<file path="src/rtl/hazard_scoreboard_pkg.sv">
// ============================================================================
// Module  : hazard_scoreboard_pkg
// Purpose : Shared latency-class encodings and counter width for the
//           hazard scoreboard.
// Rev     : 1.0  initial release
// ============================================================================
`default_nettype none

package hazard_scoreboard_pkg;

  localparam int CNT_W = 4;

  typedef enum logic [1:0] {
    KIND_ALU  = 2'd0,
    KIND_LOAD = 2'd1,
    KIND_MDU  = 2'd2,
    KIND_RSVD = 2'd3
  } kind_e;

  // Cycles until a result can be consumed from the EX-forwarding point;
  // the reserved class behaves like a plain ALU op.
  function automatic logic [CNT_W-1:0] issue_lat(input logic [1:0] kind,
                                                 input int load_lat,
                                                 input int mdu_lat);
    case (kind_e'(kind))
      KIND_LOAD: issue_lat = CNT_W'(1 + load_lat);
      KIND_MDU:  issue_lat = CNT_W'(mdu_lat);
      default:   issue_lat = CNT_W'(1);
    endcase
  endfunction

endpackage

`default_nettype wire

</file>
<file path="src/rtl/hazard_scoreboard_busy_timer.sv">
// ============================================================================
// Module  : busy_timer
// Purpose : Down-counter that marks the multiply/divide unit occupied.
// Rev     : 1.0  initial release
// ============================================================================
`default_nettype none

module busy_timer
  import hazard_scoreboard_pkg::*;
#(
  parameter int MDU_LAT = 8
) (
  input  logic clk,
  input  logic rst,
  input  logic start,
  output logic busy
);

  logic [CNT_W-1:0] r_count;

  always_ff @(posedge clk or posedge rst) begin
    if (rst) begin
      r_count <= '0;
    end else if (start) begin
      r_count <= CNT_W'(MDU_LAT - 1);
    end else if (r_count != '0) begin
      r_count <= r_count - CNT_W'(1);
    end
  end

  assign busy = (r_count != '0);

endmodule

`default_nettype wire

</file>
<file path="src/rtl/hazard_scoreboard.sv">
// ============================================================================
// Module  : hazard_scoreboard
// Purpose : Per-register result-latency scoreboard producing ID-stage
//           stall and flush controls for an in-order pipeline.
// Rev     : 1.0  initial release
// ============================================================================
`default_nettype none

module hazard_scoreboard
  import hazard_scoreboard_pkg::*;
#(
  parameter int AW       = 5,
  parameter int LOAD_LAT = 2,
  parameter int MDU_LAT  = 8
) (
  input  logic          clk,
  input  logic          rst,
  input  logic          id_valid,
  input  logic [AW-1:0] id_rs,
  input  logic [AW-1:0] id_rt,
  input  logic          id_rs_used,
  input  logic          id_rt_used,
  input  logic          id_branch,
  input  logic          id_we,
  input  logic [AW-1:0] id_dst,
  input  logic [1:0]    id_kind,
  input  logic          id_hilo_rd,
  input  logic          branch_taken,
  output logic          pc_stall,
  output logic          if_id_stall,
  output logic          id_ex_flush,
  output logic          if_id_flush,
  output logic          mdu_busy
);

  localparam int NREG = 2 ** AW;

  logic [CNT_W-1:0] w_cnt [NREG];
  logic [CNT_W-1:0] w_lat;
  logic [CNT_W-1:0] w_rs_cnt;
  logic [CNT_W-1:0] w_rt_cnt;
  logic             w_rs_haz;
  logic             w_rt_haz;
  logic             w_mdu_stall;
  logic             w_stall;
  logic             w_issue;

  assign w_lat    = issue_lat(id_kind, LOAD_LAT, MDU_LAT);
  assign w_cnt[0] = '0;

  // Flat flop table so both sources are readable in the same cycle.
  for (genvar r = 1; r < NREG; r++) begin : g_reg
    logic [CNT_W-1:0] r_cnt;
    logic [CNT_W-1:0] w_dec;

    assign w_dec = (r_cnt != '0) ? r_cnt - CNT_W'(1) : '0;

    always_ff @(posedge clk or posedge rst) begin
      if (rst) begin
        r_cnt <= '0;
      end else if (w_issue && (id_dst == AW'(r))) begin
        // A later writer never shortens an older in-flight write (WAW).
        r_cnt <= (w_dec > w_lat) ? w_dec : w_lat;
      end else begin
        r_cnt <= w_dec;
      end
    end

    assign w_cnt[r] = r_cnt;
  end

  assign w_rs_cnt = w_cnt[id_rs];
  assign w_rt_cnt = w_cnt[id_rt];

  // Branches resolve in ID, so they also wait out the last forwardable cycle.
  assign w_rs_haz = id_rs_used &
                    ((w_rs_cnt > CNT_W'(1)) | (id_branch & (w_rs_cnt != '0)));
  assign w_rt_haz = id_rt_used &
                    ((w_rt_cnt > CNT_W'(1)) | (id_branch & (w_rt_cnt != '0)));

  assign w_mdu_stall = id_valid & mdu_busy & ((id_kind == KIND_MDU) | id_hilo_rd);
  assign w_stall     = id_valid & (w_rs_haz | w_rt_haz | w_mdu_stall);
  assign w_issue     = id_valid & ~w_stall & id_we & (id_dst != '0);

  busy_timer #(
    .MDU_LAT (MDU_LAT)
  ) u_busy_timer (
    .clk   (clk),
    .rst   (rst),
    .start (w_issue & (id_kind == KIND_MDU)),
    .busy  (mdu_busy)
  );

  assign pc_stall    = w_stall;
  assign if_id_stall = w_stall;
  assign id_ex_flush = w_stall;
  assign if_id_flush = branch_taken & id_valid & ~w_stall;

endmodule

`default_nettype wire

</file>
<file path="config.mk">
export PLATFORM = ihp-sg13g2
export DESIGN_NAME = hazard_scoreboard
export DESIGN_NICKNAME = d
export VERILOG_FILES = /design/src/rtl/hazard_scoreboard_pkg.sv /design/src/rtl/hazard_scoreboard_busy_timer.sv /design/src/rtl/hazard_scoreboard.sv
export SDC_FILE = /design/constraint.sdc
export NUM_CORES = 1
export LEC_CHECK = 0
export ABC_AREA = 1
export BUFFER_PORTS_ARGS = -buffer_cell sg13g2_buf_2
export CORE_UTILIZATION = 57
export DETAILED_ROUTE_END_ITERATION = 6
export PLACE_DENSITY = 0.79
export REMOVE_ABC_BUFFERS = 1
export SKIP_CTS_REPAIR_TIMING = 1
export SLEW_MARGIN = 20
export SYNTH_ARGS = -nofsm -noshare
export SYNTH_HDL_FRONTEND = slang
export SYNTH_SLANG_ARGS = --single-unit
</file>
<file path="constraint.sdc">
create_clock -name clk -period 2.4 [get_ports clk]
set_input_delay 0.24 -clock clk [delete_from_list [all_inputs] [get_ports clk]]
set_output_delay 0.24 -clock clk [all_outputs]
set_load 0.03 [all_outputs]
</file>
Word level (Yosys, flattened, before mapping)

Index checks and enable logic that the tools add are counted.
Widths: inputs -> output; s select.

Logic and storage cells: 322
Input bits: 26
Output and inout port bits: 5
Flip-flop bits (word level): 128

Equal/unequal tests: 33
Muxes and demuxes: 102
$lt $le $gt $ge: 35
Add/subtract/negate cells: 32
Reduce and logical (&&, ||, !) cells: 67
Bitwise gates (word level): 21

Operator list:

| kind                | number |
|---|---|
| $mux 4              | 99 |
| $reduce_bool 4->1   | 34 |
| $sub 4x1->4 const B | 32 |
| $gt 4x4->1          | 31 |
| $eq 5x5->1 const B  | 16 |
| $bmux 4 s5          | 2 |
| $eq 5x4->1 const B  | 8 |
| $logic_and 1x1->1   | 31 |
| $eq 5x3->1 const B  | 4 |
| $and 1x1->1         | 13 |
| $ge 6x6->1 const B  | 2 |
| $not 5->6           | 2 |
| $eq 5x2->1 const B  | 2 |
| $gt 4x1->1 const B  | 2 |
| $pmux 4 s2          | 1 |
| $eq 5x1->1 const B  | 1 |
| $or 1x1->1          | 5 |
| $reduce_bool 5->1   | 1 |
| $eq 2x1->1 const B  | 1 |
| $eq 2x2->1 const B  | 1 |
| $reduce_bool 2->1   | 1 |
| $not 1->1           | 1 |

Logic depth before layout (Yosys ltp)

Word-level depth: 17
Gate-level depth with buffers: 23
Gate-level depth less buffers: 21

Modules after synthesis

Synthesis repeated with hierarchy kept, for this count alone.

Cell total of the unflattened synthesis: 1409
Area, all modules: 16958.9 µm²

By module, submodules not included:

| module            | area each (µm²) | cells an instance | seq. area each (µm²) | instances |
|---|---|---|---|---|
| hazard_scoreboard | 16632.3         | 1387              | 6074.6               | 1 |
| busy_timer        | 326.6           | 22                | 196.0                | 1 |

Worst setup path after synthesis

Ideal clock, no wire load.

Kind: input -> register
Start point: in id_rt[0]
End point: reg g_reg[2].r_cnt[1]
Setup time: 0.118 ns
Buffers on the path: 2
Stages on the path: 23
Path slack: 0.418 ns
Arrival time: 1.864 ns
Required time: 2.282 ns
Cells stage by stage: buf_8 > nor2_2 > inv_4 > nor2_2 > nor2_1 > nand2_2 > nand2_2 > nor2_2 > nand2_2 > nand2_2 > nand2_2 > nand2_1 > nand2_2 > nand2_2 > nand4_1 > nor3_2 > inv_4 > buf_8 > nor2b_1 > nand2_2 > nand2_1 > nand2_2 > nand2_2

Longest elaborated chain between the ends: 17
Elaborated cells on any way between the ends: 18
Classes of those cells: order compare: 1; mux: 4; bitwise: 11; reduce/logical: 2

Ends and longest elaborated chain:

| item                                                               | line                    | source |
|---|---|---|
| from (decl)                                                        | hazard_scoreboard.sv:20 | `input logic [AW-1:0] id_rt,` |
| $not 5->6 (implied by the code) (*)                                | hazard_scoreboard.sv:73 | `assign w_rt_cnt = w_cnt[id_rt];` |
| $bmux 4 s5 (*)                                                     | hazard_scoreboard.sv:73 |  |
| $mux 4 (implied by the code) (*) (2 in series)                     | hazard_scoreboard.sv:73 |  |
| parallel branches: the longest is 2 deep, another holds $gt 4x1->1 | n/a                     |  |
| $or 1x1->1 (*)                                                     | hazard_scoreboard.sv:79 | `((w_rt_cnt > CNT_W'(1)) \| (id_branch & (w_rt_cnt != '0)));` |
| $and 1x1->1 (*)                                                    | hazard_scoreboard.sv:78 | `assign w_rt_haz = id_rt_used &` |
| $or 1x1->1 (*) (2 in series)                                       | hazard_scoreboard.sv:82 | `assign w_stall = id_valid & (w_rs_haz \| w_rt_haz \| w_mdu_stall);` |
| $and 1x1->1 (*)                                                    | hazard_scoreboard.sv:82 |  |
| $not 1->1 (*)                                                      | hazard_scoreboard.sv:83 | `assign w_issue = id_valid & ~w_stall & id_we & (id_dst != '0);` |
| $and 1x1->1 (*) (3 in series)                                      | hazard_scoreboard.sv:83 |  |
| $logic_and 1x1->1 (*)                                              | hazard_scoreboard.sv:61 | `end else if (w_issue && (id_dst == AW'(r))) begin` |
| $mux 4 (*)                                                         | hazard_scoreboard.sv:61 |  |
| to (signal assigned)                                               | hazard_scoreboard.sv:63 | `r_cnt <= (w_dec > w_lat) ? w_dec : w_lat;` |
| to (signal assigned)                                               | hazard_scoreboard.sv:65 | `r_cnt <= w_dec;` |
| to (decl)                                                          | hazard_scoreboard.sv:53 | `logic [CNT_W-1:0] r_cnt;` |

Every way passes the cells marked *. The select of a mux whose other input is x is not followed.
A chain may end at the register's enable or synchronous reset.

Final worst setup path

Start point: reg g_reg[25].r_cnt[2]
End point: reg g_reg[19].r_cnt[0]

Longest elaborated chain between the ends: 16
Elaborated cells on any way between the ends: 25
Classes of those cells: order compare: 2; mux: 7; bitwise: 13; reduce/logical: 3

Ends and longest elaborated chain:

| item                                                               | line |
|---|---|
| from (decl)                                                        | hazard_scoreboard.sv:53 |
| from (signal assigned)                                             | hazard_scoreboard.sv:63 |
| from (signal assigned)                                             | hazard_scoreboard.sv:65 |
| parallel branches: the longest is 7 deep, another holds $gt 4x1->1 | n/a |
| $or 1x1->1 (*) (2 in series)                                       | hazard_scoreboard.sv:82 |
| $and 1x1->1 (*)                                                    | hazard_scoreboard.sv:82 |
| $not 1->1 (*)                                                      | hazard_scoreboard.sv:83 |
| $and 1x1->1 (*) (3 in series)                                      | hazard_scoreboard.sv:83 |
| $logic_and 1x1->1 (*)                                              | hazard_scoreboard.sv:61 |
| $mux 4 (*)                                                         | hazard_scoreboard.sv:61 |
| to (signal assigned)                                               | hazard_scoreboard.sv:63 |
| to (signal assigned)                                               | hazard_scoreboard.sv:65 |
| to (decl)                                                          | hazard_scoreboard.sv:53 |

Marks and branches as above.

==> flow_summary.yaml <==
status:
  status: "complete, but fails checks"
  violations: "fanout limit"
worst_setup_path:
  end_kind: "flop"
  crit_path_end: "g_reg[19].r_cnt[0]"
  required_ns: 2.65
  reg2reg_slack_ns: 0.19
  crit_arrival_ns: 2.46
  critPathKind: "reg2reg"
  startpoint: "g_reg[25].r_cnt[2]"
  critPathLaunchType: "flop"
  cp_max_fo: 8
  rr_worst_depth: 18
  r2r-start: "g_reg[25].r_cnt[2]"
  r2r-end: "g_reg[19].r_cnt[0]"
layout:
  most-common-layout-cells: "nand2_1 (325), inv_1 (146), nand3_1 (139), nor2_1 (138), dfrbpq_1 (128)"
  final_nets: 1519
  nFillCells: 1496
  areaGrowthSynthToFinish_pct: 11.8
  layout.area.seq_sq_um: 6270
  final_util_pct: 65.6
  layout_commonest_cell: "nand2_1"
  multi_input_area_sq_um: 8910
  final_layout_size_suffix_gt1_share_pct: 10.4
  stdcell_area_sq_um: 18600
  n_antenna_cell: 0
logic_synthesis:
  ys_ff_latch: 128
  yosysTopAreaCellShare_pct: 37.7
  seq_area_frac_synth_pct: 37.7
  synth-main-ff-cell: "dfrbpq_1"
  syn-mean-instance-area_sq_um: 12.0
  synth_warnings: 1
  ys_types: 30
  synth_top_cells_by_area: "dfrbpq_1 (38%), nand2_1 (14%), nand3_1 (7.6%), a21oi_1 (6.4%), nor2_1 (6.0%)"
  postSynthCellCount: 1382
  syn_area_sq_um: 16600
  synth_top_cell_by_area: "dfrbpq_1"
timing:
  post-route-period-util_pct: 92.3
  hold_viol: 0
  tns_ns: 0
  period_minus_slack_ns: 2.21
  timing.final.ws_setup_ns: 0.186
  worst_slew_pin_slew_ns: 0.567
  clock_skew_ns: 0.00607
  report.final.slew_viol_count: 0
  fmax_mhz: 452
  slew_headroom_pct: 77.4
  setup_viol: 0
  drv_fanout: 1
place:
  postPlaceCellArea_sq_um: 17000
  place.port_buffers: 30
  gp_congestion: 0.502
  place_ws_ns: 0.00246
  dpl.hpwl_microns: 28300
floorplan:
  coreArea_sq_um: 28300
  io_pins: 31
  chipHeight_microns: 206
  rows: 44
  die_x_microns: 206
  start_util_pct: 58.7
  die_area_sq_um: 42300
  tap_cells: 0
power:
  p_int_mw: 5.34
  p_seq_share_pct: 47.4
  swShare_pct: 20.9
  power_density_nw_per_um2: 364
  p_comb_share_pct: 11.6
  p_sw_mw: 1.41
  max-vdd-ir-drop_uv: 7560
  leakage_nw: 709
  report.power.total_mw: 6.76
  p_clk_share_pct: 41.0
global_route:
  grt.total_usage_pct: 11.7
  grt_max_degree: 17
  grt_pass1_wl_microns: 57700
  antenna_found_initial: 0
  globalRouteOverflowTotal: 0
  grt_pass1_vias: 9000
clocking:
  clk_pin_slew_ns: 0.02
  cts_sinks: 128
  htree_levels: 5
  root_buffer: "buf_8"
  numCtsBuffers: 49
  clk_path_buf_depth: 3
  cts_tree: "done"
  clk_latency_ns: 0.37
worst_hold_path:
  hold_class: "in2reg"
run:
  maxCapViolCount: 0
detailed_routing:
  detail-route-antenna-nets: 0
  routedWlPerCell_microns: 24.4
  drt_iter0_markers: 779
  finalWirelength_microns: 36300
  routed-via-count: 9517
  dr.pass1.iters: 5
  vias_per_cell: 6.38
  drc: 0
[stage by stage]
| step | hold WS [ns] | instances |
|---|---|---|
| floorplan | 0.261 | 1323 |
| global placement | 0.269 | 1437 |
| detailed placement | 0.273 | 1437 |
| CTS | 0.170 | 1486 |
| global route | 0.191 | 1491 |
| finish | 0.192 | 1491 |
[power by group through the flow]
stage	Clock, mW	Combinational, mW	Sequential [mW]
6_report	2.77	0.784	3.20
5_1_grt	2.90	0.881	3.21
4_1_cts	2.79	0.770	3.20
3_5_place_dp	0	0.760	3.22
3_3_place_gp	0	0.748	3.21
2_1_floorplan	0	0.517	3.20
[cells by family after synthesis]
family,synth area share (%)
xor+xnor,0.175
flops,37.7
buf+inv,8.87
compound gates,12.1
simple gates,41.2
[worst min-delay path by stage]
stage,from,to,depth (start not counted)
after detailed placement,u_busy_timer.r_count[3],u_busy_timer.r_count[3],1
after floorplan,u_busy_timer.r_count[3],u_busy_timer.r_count[3],1
after global routing,id_dst[2],g_reg[18].r_cnt[3],4
after global placement,u_busy_timer.r_count[3],u_busy_timer.r_count[3],1
after CTS,id_dst[2],g_reg[18].r_cnt[3],4
final,id_dst[2],g_reg[18].r_cnt[3],4
[synth_stat cells, types with 3 or more instances]
cell type,number
inv_4,4
nor2_2,14
a22oi_1,4
a21oi_1,117
inv_1,146
and2_1,19
o21ai_1,68
dfrbpq_1,128
nor3_1,42
nor2b_2,9
buf_8,8
nor2_1,138
a21o_1,11
buf_1,39
nand2_1,326
a221oi_1,9
nand3_1,139
nand2b_1,50
buf_4,3
buf_2,9
nand2_2,14
inv_2,3
nand4_1,31
nor2b_1,41
[worst max-delay path: stages, from the launching register on]
cell and delay [ns]:
dfrbpq_1 0.19, nor3_1 0.31, nand2_1 0.11, nand3_1 0.07, nand3_1 0.07, nand2_1 0.05, nand2_1 0.06, nand3_1 0.05
nand2_2 0.05, nand2_2 0.04, nand4_1 0.18, buf_1 0.13, nor2_2 0.08, buf_8 0.10, buf_1 0.15, nand4_1 0.22
buf_1 0.13, nand3_1 0.04, o21ai_1 0.05
[state kept, by name (all words and copies together) (netlist names)]
signal / cells
g.r_cnt: 124
u_busy_timer.r_count: 4
[final cells by class]
type / count / share of cell area, %
Multi-Input combinational cell: 1041 / 47.9
Sequential cell: 128 / 33.7
Inverter: 154 / 4.72
Clock buffer: 49 / 8.09
Timing Repair Buffer: 119 / 5.53
[metal layers]
layer / global-route usage, % / wire length (microns) / vias up
Metal2: 29.2 / 18400 / 4332
Metal3: 18.2 / 15700 / 367
Metal5: 0 / 79 / -
Metal1: - / - / 4807
Metal4: 0.535 / 2130 / 11
Note: power is estimated with default switching activity, not from simulation.
